==> src/rtl/irq_pending_arbiter.sv <==
// Sticky request capture with masked highest-index arbitration and a registered valid/ready offer.
// Optional IRQ_EDGE_DETECT_EN: events are rising edges of req_in instead of levels.
module irq_pending_arbiter #(
  parameter int N     = 4,
  parameter int IDX_W = 2
) (
  input  logic             clk,
  input  logic             rst_n,
  input  logic [N-1:0]     req_in,
  input  logic [N-1:0]     mask_in,
  input  logic             out_ready,
  input  logic             clear_ovf,
  output logic             out_valid,
  output logic [IDX_W-1:0] out_idx,
  output logic [N-1:0]     pending_o,
  output logic [N-1:0]     ovf_o
);

  // Handshake: an offer (out_valid, out_idx) is held unchanged until a clock edge
  // sees out_valid && out_ready; that edge is the transfer and clears the offered bit.
  typedef enum logic {IDLE, OFFER} state_t;

  state_t           state, state_next;
  logic [N-1:0]     pending, ovf, events, clr_vec, eligible;
  logic             valid_next;
  logic [IDX_W-1:0] idx_next, top_idx;

`ifdef IRQ_EDGE_DETECT_EN
  logic [N-1:0] req_prev;

  always_ff @(posedge clk or negedge rst_n) begin
    if (!rst_n) req_prev <= '0;
    else        req_prev <= req_in;
  end

  assign events = req_in & ~req_prev;
`else
  assign events = req_in;
`endif

  assign eligible  = pending & mask_in;
  assign pending_o = pending;
  assign ovf_o     = ovf;

  always_comb begin
    clr_vec = '0;
    if (out_valid && out_ready) clr_vec[out_idx] = 1'b1;
  end

  // Ascending scan so the highest set index is the one that sticks.
  always_comb begin
    top_idx = '0;
    for (int i = 0; i < N; i++) begin
      if (eligible[i]) top_idx = IDX_W'(i);
    end
  end

  always_comb begin
    state_next = state;
    valid_next = out_valid;
    idx_next   = out_idx;
    case (state)
      IDLE: begin
        valid_next = 1'b0;
        if (eligible != '0) begin
          state_next = OFFER;
          valid_next = 1'b1;
          idx_next   = top_idx;
        end
      end
      OFFER: begin
        if (out_ready) begin
          state_next = IDLE;
          valid_next = 1'b0;
        end
      end
      default: begin
        state_next = IDLE;
        valid_next = 1'b0;
      end
    endcase
  end

  always_ff @(posedge clk or negedge rst_n) begin
    if (!rst_n) begin
      state     <= IDLE;
      out_valid <= 1'b0;
      out_idx   <= '0;
    end else begin
      state     <= state_next;
      out_valid <= valid_next;
      out_idx   <= idx_next;
    end
  end

  // A new event on the bit being granted re-arms it rather than counting as lost.
  always_ff @(posedge clk or negedge rst_n) begin
    if (!rst_n) begin
      pending <= '0;
      ovf     <= '0;
    end else begin
      pending <= (pending & ~clr_vec) | events;
      ovf     <= (clear_ovf ? '0 : ovf) | (events & pending & ~clr_vec);
    end
  end

endmodule

==> config.mk <==
export PLATFORM = asap7
export DESIGN_NAME = irq_pending_arbiter
export DESIGN_NICKNAME = d
export VERILOG_FILES = /design/src/rtl/irq_pending_arbiter.sv
export SDC_FILE = /design/constraint.sdc
export NUM_CORES = 1
export LEC_CHECK = 0
export BUFFER_PORTS_ARGS = -buffer_cell BUFx2_ASAP7_75t_R
export CAP_MARGIN = 10
export CORE_MARGIN = 1
export CORE_UTILIZATION = 44
export CORNER = WC
export DETAILED_ROUTE_END_ITERATION = 7
export PLACE_DENSITY_LB_ADDON = 0.2
export RECOVER_POWER = 50
export SLEW_MARGIN = 10
export SYNTH_ARGS = -nofsm -noshare
export SYNTH_HDL_FRONTEND = slang
export SYNTH_SLANG_ARGS = --single-unit
==> constraint.sdc <==
# times in ps, capacitances in fF
create_clock -name clk -period 250 [get_ports clk]
set_input_delay 37.5 -clock clk [delete_from_list [all_inputs] [get_ports clk]]
set_output_delay 37.5 -clock clk [all_outputs]
set_load 1 [all_outputs]
==> results of run 1 <==
[what timing repair did]
item,4_1_cts,5_1_grt
setup buffers,5,2
resized for setup,13,3
endpoints found under the hold margin,12,0
pin swaps,2,4
endpoints found under the setup margin,7,17
hold buffers,1,0
cloned,0,0
[report_power, final]
part	leakage [nW]	internal [mW]	total, mW	switching (mW)
Clock	2.83	0.00962	0.0226	0.0130
Sequential	33.1	0.0638	0.0739	0.0101
Combinational	91.6	0.0583	0.0990	0.0406
[stage by stage]
stage          total power, mW  setup TNS, ps    util  cells  cell area, sq um
3_3_place_gp            0.1520              0  0.6624    123             11.45
4_1_cts                 0.1929         -100.4  0.7257    132             12.54
2_1_floorplan           0.1263         -68.76       -     68             8.792
6_report                0.1955         -100.1  0.7367    134             12.73
3_5_place_dp            0.1532              0  0.6624    123             11.45
5_1_grt                 0.2036         -183.4  0.7367    134             12.73
[metal layers]
layer  vias up  track usage  wire (um)  share of wire
M4          13      0.03299         27           0.16
M5           0      0.02529          9          0.053
M3          55       0.1157         83           0.49
M2         352       0.1089         51           0.30
M1         272            -          -              -
M6           0            0          0              0
M7           -            0          0              0
[flip-flops by register name, summed over array words and instances (netlist names)]
name	flops
out_valid	1
out_idx	2
pending_o	4
ovf_o	4
state	1
[area by class of cell]
class,instances,share of cell area
flip-flops and latches,12,0.3574
inverters,14,0.05956
well taps,30,0.06873
repair buffers,37,0.2497
multi-input cells,26,0.2062
clock buffers,3,0.01718
tie cells,12,0.04124
[placed cells by master (no fill, tap or decap), types with 2 or more instances in the layout]
cell type	n
AO21x1	8
AO32x1	5
BUFx2	27
BUFx3	8
BUFx6f	5
DFFASRHQNx1	12
INVx1	7
INVx2	5
NAND2x1	2
OR4x1	4
TIEHIx1	12
[worst min-delay path by stage]
stage,from,end,cells past startpoint
3_3_place_gp,rst_n,out_valid,1
5_1_grt,rst_n,out_valid,2
2_1_floorplan,rst_n,out_idx[0],0
3_5_place_dp,rst_n,out_valid,1
4_1_cts,rst_n,out_idx[0],2
6_report,rst_n,out_idx[0],2
[cells by family (layout without fill, tap and decap cells)]
family	after synthesis	in the layout	synth area share
compound gates	17	17	0.2130
buf+inv	18	54	0.1303
flops	12	12	0.5493
other cells	1	12	0.005282
simple gates	9	9	0.1021
[worst register-to-register path: stages, from the launching register on]
cell	delay (ps)
DFFASRHQNx1	96
INVx2	18
BUFx3	28
AO22x2	36
OA21x2	34
OR2x2	27
==> results.txt, run 1 <==
Status -> finished with violations
Violated checks -> setup timing
Most used flip-flop cell after synthesis -> DFFASRHQNx1
Die Area -> 40.17 sq um
Worst EP required -> 213 ps
Clock sinks -> 12
Root buffer cell -> BUFx2
Max stage delay on crit path -> 121 ps
VDD IR-drop max -> 5434 uV
Vias in the first global route -> 708
Vias per inst -> 5.164
Slowest cell on crit path -> DFFASRHQNx1
CP delay by family, top -> flip-flops
Top-area cell type share of the netlist area -> 0.5493
Startpoint Class -> flip-flop
Pwr/cell area -> 15360 mW/mm^2
Antenna Cells -> 0
Die Span X -> 6.338 um
Drt pass-1 iters -> 3
Cell variety after synth -> 18
Post-Syn Area -> 8.281 sq um
DRT iter0 DRCs -> 12
Max Root-Sink Buffers -> 2
Area taken by multi-input logic gates -> 2.624 sq um
Fin nets -> 118
RSZ-0062 raised after global routing -> yes
Layout cell share with drive strength beyond 1 -> 0.4808
CP endpoint kind -> output port
Ys Warns -> 1
R2R cell count -> 5
Maxcap violations -> 0
Class of the worst hold path -> in2async
Largest net degree at the start of global routing -> 13
Drt drc -> 0
Port buffer count -> 22
Dpl hpwl -> 139.3 um
Post-synth ARST share -> 1.000
Crit. Startpoint -> out_idx[1]
Vias -> 692
Fillers -> 102
CTS Buf Count -> 3
Global-route wire length before repair -> 290 um
Final setup violation count -> 10
Initial cell density of the core -> 0.4793
Top cells by count, synth -> 12 x DFFASRHQNx1, 8 x AO21x1, 7 x INVx1
# IOs -> 23
Rows -> 15
Final WS setup -> -16.46 ps
Cell accounting for the most synthesized area -> DFFASRHQNx1
Minimum clock period -> 266.5 ps
Lkg Pwr -> 127.5 nW
Crit path capture -> out_idx[1]
Drt total wl -> 171 um
Fmax -> 3753 MHz
Worst-Skew Late Latency -> 58 ps
Worst slew pin tran -> 80.39 ps
Setup slack, reg-to-reg -> -14 ps
Crit. path cell count -> 2
H-tree depth -> 1
Worst Path Buf+Inv -> 2
Routability congestion estimate -> 0.4915
Most numerous cell in the Yosys netlist -> DFFASRHQNx1
Final hold vios -> 0
Arrival @ worst endpoint -> 229 ps
Max-slew violation count -> 0
Max-slew headroom -> 0.7488
Fin crit share -> 1.066
Synth Register Bits -> 12
Register area -> 4.549 sq um
Area Growth Syn to Fin -> 53.70%
GRT Total Usage -> 0.05752
CTS tree -> done
Wire per inst -> 1.276 um
Core Area -> 17.28 sq um
Clock-pin slew on the worst setup and hold paths -> 32 ps
Antenna violation net count after detailed routing -> 0
Grt ovf -> 0
Reg2Reg Launch Point -> pending_o[0]
Post-Synthesis Cells -> 57
Worst slack, placed -> 2.795 ps
Area contributors post-synth -> DFFASRHQNx1 55%, AO21x1 8.5%, AO32x1 7.0%, OR4x1 4.9%, INVx1 3.7%
Syn_area_per_cell -> 0.1453 sq um
Critical setup path kind -> reg2out
CP max FO -> 4
Die Span Y -> 6.338 um
Hold_ws -> 0.6734 ps
CP Cell Sequence -> INVx4 > BUFx6f
Clock skew -> 3.985 ps
Crit Reg-Reg Endpoint -> state
Sequential fraction of the synthesis area -> 0.5493
Power figures use the tool's default switching activity.
==> run 2, diff against run 1 <==
Settings changed: CELL_PAD_IN_SITES_DETAIL_PLACEMENT set to 1, CELL_PAD_IN_SITES_GLOBAL_PLACEMENT set to 1, CORE_UTILIZATION 44 to 34.
==> run 2 against run 1 <==
The run still ends with setup timing unresolved; combinational power about the same; critical path depth up 3; sequential share of layout area down 2.4 points; final cell count up 7.5%; clock skew up 1.5 ps; core utilization down 12 points; cell area up 7.2%; via count up 6.5%; largest cell class unchanged; highest routed layer unchanged.
==> results.txt, run 2 (synthesized netlist as in run 1, its figures left out) <==
Die Span Y -> 6.935 um
Largest net degree at the start of global routing -> 13
Most frequent cells in the layout -> 26 x BUFx2, 12 x DFFASRHQNx1, 12 x TIEHIx1, 11 x BUFx3
Startpoint Class -> flip-flop
Final setup violation count -> 17
Antenna Cells -> 0
Wire per inst -> 1.514 um
Grt ovf -> 0
Worst EP required -> 288 ps
Maxcap violations -> 0
VDD IR-drop max -> 5664 uV
DRT iter0 DRCs -> 9
Vias per inst -> 5.118
Layout cell share with drive strength beyond 1 -> 0.5091
Vias in the first global route -> 799
Critical setup path kind -> reg2reg
Slowest cell on crit path -> DFFASRHQNx1
H-tree depth -> 1
Final hold vios -> 0
Commonest non-fill, non-tap cell in the layout -> BUFx2
Violated checks -> setup timing
Antenna violation net count after detailed routing -> 0
CP max FO -> 2
Die Span X -> 6.935 um
GRT Total Usage -> 0.05644
Worst slew pin tran -> 96.98 ps
Routability congestion estimate -> 0.4945
Worst-Skew Late Latency -> 61 ps
Pwr/cell area -> 15680 mW/mm^2
Drt pass-1 iters -> 3
Drt drc -> 0
Class of the worst hold path -> in2reg
Vias -> 737
RSZ-0062 raised after global routing -> yes
Worst slack, placed -> 0.2850 ps
Die Area -> 48.09 sq um
Arrival @ worst endpoint -> 313 ps
Dpl hpwl -> 154.9 um
Initial cell density of the core -> 0.3712
Final WS setup -> -24.81 ps
CP endpoint kind -> flip-flop
Minimum clock period -> 274.8 ps
Root buffer cell -> BUFx2
Max Root-Sink Buffers -> 2
Drt total wl -> 218 um
Status -> finished with violations
Rows -> 17
Max-slew headroom -> 0.6969
Max stage delay on crit path -> 101 ps
Core Area -> 22.31 sq um
Lkg Pwr -> 147.1 nW
Global-route wire length before repair -> 345 um
Final std cell area, no fill -> 13.65 sq um
Fin util -> 0.6118
Clock sinks -> 12
Clock-pin slew on the worst setup and hold paths -> 39 ps
Clock skew -> 5.456 ps
Area Growth Syn to Fin -> 64.80%
Max-slew violation count -> 0
Fin crit share -> 1.099
Fmax -> 3639 MHz
CTS Buf Count -> 3
CTS tree -> done
Post-Place Cell Area -> 11.42 sq um
Fin nets -> 123
CP Cell Sequence -> INVx2 > BUFx3 > AO22x1 > OA21x2 > OR2x2
Port buffer count -> 22
# IOs -> 23
Final total power -> 0.2140 mW
-- run 2: worst paths after layout --
path	start	to	slack, ps	cells after the start
max	pending_o[3]	state	-25	5
min	req_in[1]	pending_o[1]	4	2
max reg2reg	pending_o[3]	state	-25	5
min reg2reg	ovf_o[2]	ovf_o[2]	100	2
max in group asynchronous	rst_n	ovf_o[1]	202	3
min in group asynchronous	rst_n	pending_o[0]	18	3
-- run 2: per-stage QoR --
stage | setup TNS [ps] | instances | hold slack [ps]
6_report | -224.3 | 144 | 3.754
3_3_place_gp | 0 | 125 | 50.98
3_5_place_dp | 0 | 125 | 50.94
2_1_floorplan | -68.76 | 68 | 9.252
5_1_grt | -352.0 | 144 | 2.480
4_1_cts | -208.7 | 141 | 0.4664
-- run 2: worst max-delay path, delay by kind of cell, from the launching register on --
kind | cells | cell delay [ps]
compound gates | 2 | 75
buf+inv | 2 | 48
flops | 1 | 101
simple gates | 1 | 27
-- run 2: area by class of cell --
type	count	area, sq um
inverter	14	0.7582
tie	12	0.5249
timing repair buffer	42	3.805
clock buffer	4	0.3937
tap	34	0.9914
fill	174	8.661
multi-input combinational	26	2.624
sequential	12	4.549
-- run 2: report_power, final --
part | leakage (nW) | switching, mW | internal (mW)
Combinational | 108 | 0.0399 | 0.0619
Clock | 6.13 | 0.0154 | 0.0201
Sequential | 33.1 | 0.0130 | 0.0636
Total | 147 | 0.0683 | 0.146
-- run 2: metal layers --
| layer | part of all wire | routed length [um] | track usage |
|---|---|---|---|
| M2 | 0.33 | 72 | 0.1048 |
| M3 | 0.51 | 112 | 0.1149 |
| M4 | 0.083 | 18 | 0.02916 |
| M5 | 0.064 | 14 | 0.02715 |
| M6 | 0 | 0 | 0 |
| M7 | 0 | 0 | 0 |
-- run 2: timing repair --
action / CTS / global route
hold endpoints to repair: 12 / 2
pin swaps: 6 / 1
resized for setup: 22 / 3
setup buffers: 10 / 1
endpoints found under the setup margin: 12 / 19
hold buffers: 2 / 2
==> run 3, diff against run 2 <==
Settings changed: TNS_END_PERCENT set to 20.
==> run 3 against run 2 <==
The flow still finishes with violations (setup timing); combinational power about the same; critical endpoint unchanged; count of clock-buffer cells in the layout is 1 lower; critical path type unchanged; register-to-register slack gained 6 ps.
==> results.txt, run 3 (synthesized netlist as in run 1, its figures left out) <==
Clock sinks -> 12
Grt ovf -> 0
Max stage delay on crit path -> 96 ps
# IOs -> 23
Most frequent cells in the layout -> 24 x BUFx2, 12 x DFFASRHQNx1, 12 x TIEHIx1, 10 x BUFx6f
Register area -> 4.549 sq um
Sw power -> 0.06597 mW
Antenna Cells -> 0
Max-slew headroom -> 0.7401
Worst-Skew Late Latency -> 60 ps
CP endpoint kind -> flip-flop
Minimum clock period -> 269.3 ps
Fin nets -> 120
Drt total wl -> 207 um
Dpl hpwl -> 150.3 um
H-tree depth -> 1
Core Area -> 22.31 sq um
Worst slew pin tran -> 83.16 ps
GRT Total Usage -> 0.05509
Final total power -> 0.2029 mW
Clk pwr share -> 0.113
Global-route wire length before repair -> 319 um
Internal -> 0.1368 mW
Rows -> 17
Hold_ws -> 3.930 ps
Violated checks -> setup timing
Clock skew -> 4.663 ps
DRT iter0 DRCs -> 18
Die Span X -> 6.935 um
Fin util -> 0.5987
Worst EP required -> 280 ps
Routability congestion estimate -> 0.4773
Dpl cells -> 126
Drt pass-1 iters -> 2
CP max FO -> 2
CTS Buf Count -> 3
Final setup violation count -> 14
Sw Ratio -> 0.3252
Final WS setup -> -19.26 ps
Maxcap violations -> 0
Die Span Y -> 6.935 um
Slowest cell on crit path -> DFFASRHQNx1
Area taken by multi-input logic gates -> 2.624 sq um
Startpoint Class -> flip-flop
Die Area -> 48.09 sq um
Commonest non-fill, non-tap cell in the layout -> BUFx2
Fillers -> 186
Post-Place Cell Area -> 11.49 sq um
Worst slack, placed -> -7.731 ps
Layout cell share with drive strength beyond 1 -> 0.4906
Pwr/cell area -> 15190 mW/mm^2
Share of power burned in registers -> 0.372
Comb pwr share -> 0.515
Worst Path Buf+Inv -> 2
Vias -> 705
CP delay by family, top -> flip-flops
Arrival @ worst endpoint -> 300 ps
Critical setup path kind -> reg2reg
Wire per inst -> 1.479 um
Setup TNS -> -173.6 ps
Drt drc -> 0
Class of the worst hold path -> in2reg
Antenna violation net count after detailed routing -> 0
Largest net degree at the start of global routing -> 13
CP Cell Sequence -> INVx2 > BUFx2 > AO22x2 > OA21x2 > OR2x2
Vias per inst -> 5.036
Fmax -> 3714 MHz
Final std cells w/o fill -> 140
Port buffer count -> 22
Root buffer cell -> BUFx2
Initial cell density of the core -> 0.3712
Final std cell area, no fill -> 13.36 sq um
Area Growth Syn to Fin -> 61.28%
RSZ-0062 raised after global routing -> yes
Final hold vios -> 0
Clock-pin slew on the worst setup and hold paths -> 33 ps
Vias in the first global route -> 755
Max Root-Sink Buffers -> 2
Status -> finished with violations
CTS tree -> done
Lkg Pwr -> 142.4 nW
VDD IR-drop max -> 6318 uV
Max-slew violation count -> 0
Fin crit share -> 1.077
run 3: changes by cell type in the layout (fill, tap and decap cells not counted), sizes merged:
cell / delta
BUF: -4
run 3: path summary, 6_finish.rpt:
| path | from | to | slack [ps] | depth (start not counted) |
|---|---|---|---|---|
| max | pending_o[2] | state | -19 | 5 |
| min | req_in[1] | pending_o[1] | 4 | 2 |
| max reg2reg | pending_o[2] | state | -19 | 5 |
| min reg2reg | ovf_o[3] | ovf_o[3] | 101 | 2 |
| max in group asynchronous | rst_n | out_idx[0] | 195 | 3 |
| min in group asynchronous | rst_n | pending_o[2] | 26 | 3 |
run 3: metal layers:
| layer | GRT usage | wire [um] |
|---|---|---|
| M6 | 0 | 0 |
| M2 | 0.1009 | 66 |
| M4 | 0.02659 | 22 |
| M5 | 0.04904 | 18 |
| M3 | 0.09813 | 99 |
| M7 | 0 | 0 |
run 3: power groups by stage:
stage	combinational, mW	clock, mW	sequential, mW
detailed placement	0.0721	0	0.0795
finish	0.104	0.0230	0.0754
CTS	0.0962	0.0237	0.0756
global placement	0.0719	0	0.0794
global route	0.110	0.0255	0.0763
floorplan	0.0474	0	0.0783
run 3: timing repair:
item                                   4_1_cts  5_1_grt
resized for setup                           21        4
endpoints found under the hold margin       12        2
pin swaps                                    4        4
setup endpoints to repair                   11       17
hold buffers                                 2        2
setup buffers                                3        4
run 3: layout make-up:
class / instances / share of cell area
timing repair buffer: 39 / 0.2762
multi-input combinational: 26 / 0.1965
inverter: 14 / 0.05677
tie: 12 / 0.03930
clock buffer: 3 / 0.01638
sequential: 12 / 0.3406
tap: 34 / 0.07424
run 3: worst register-to-register path, stage by stage (launching register included):
cell and delay, ps:
DFFASRHQNx1 96, INVx2 21, BUFx2 29, AO22x2 32
OA21x2 34, OR2x2 27
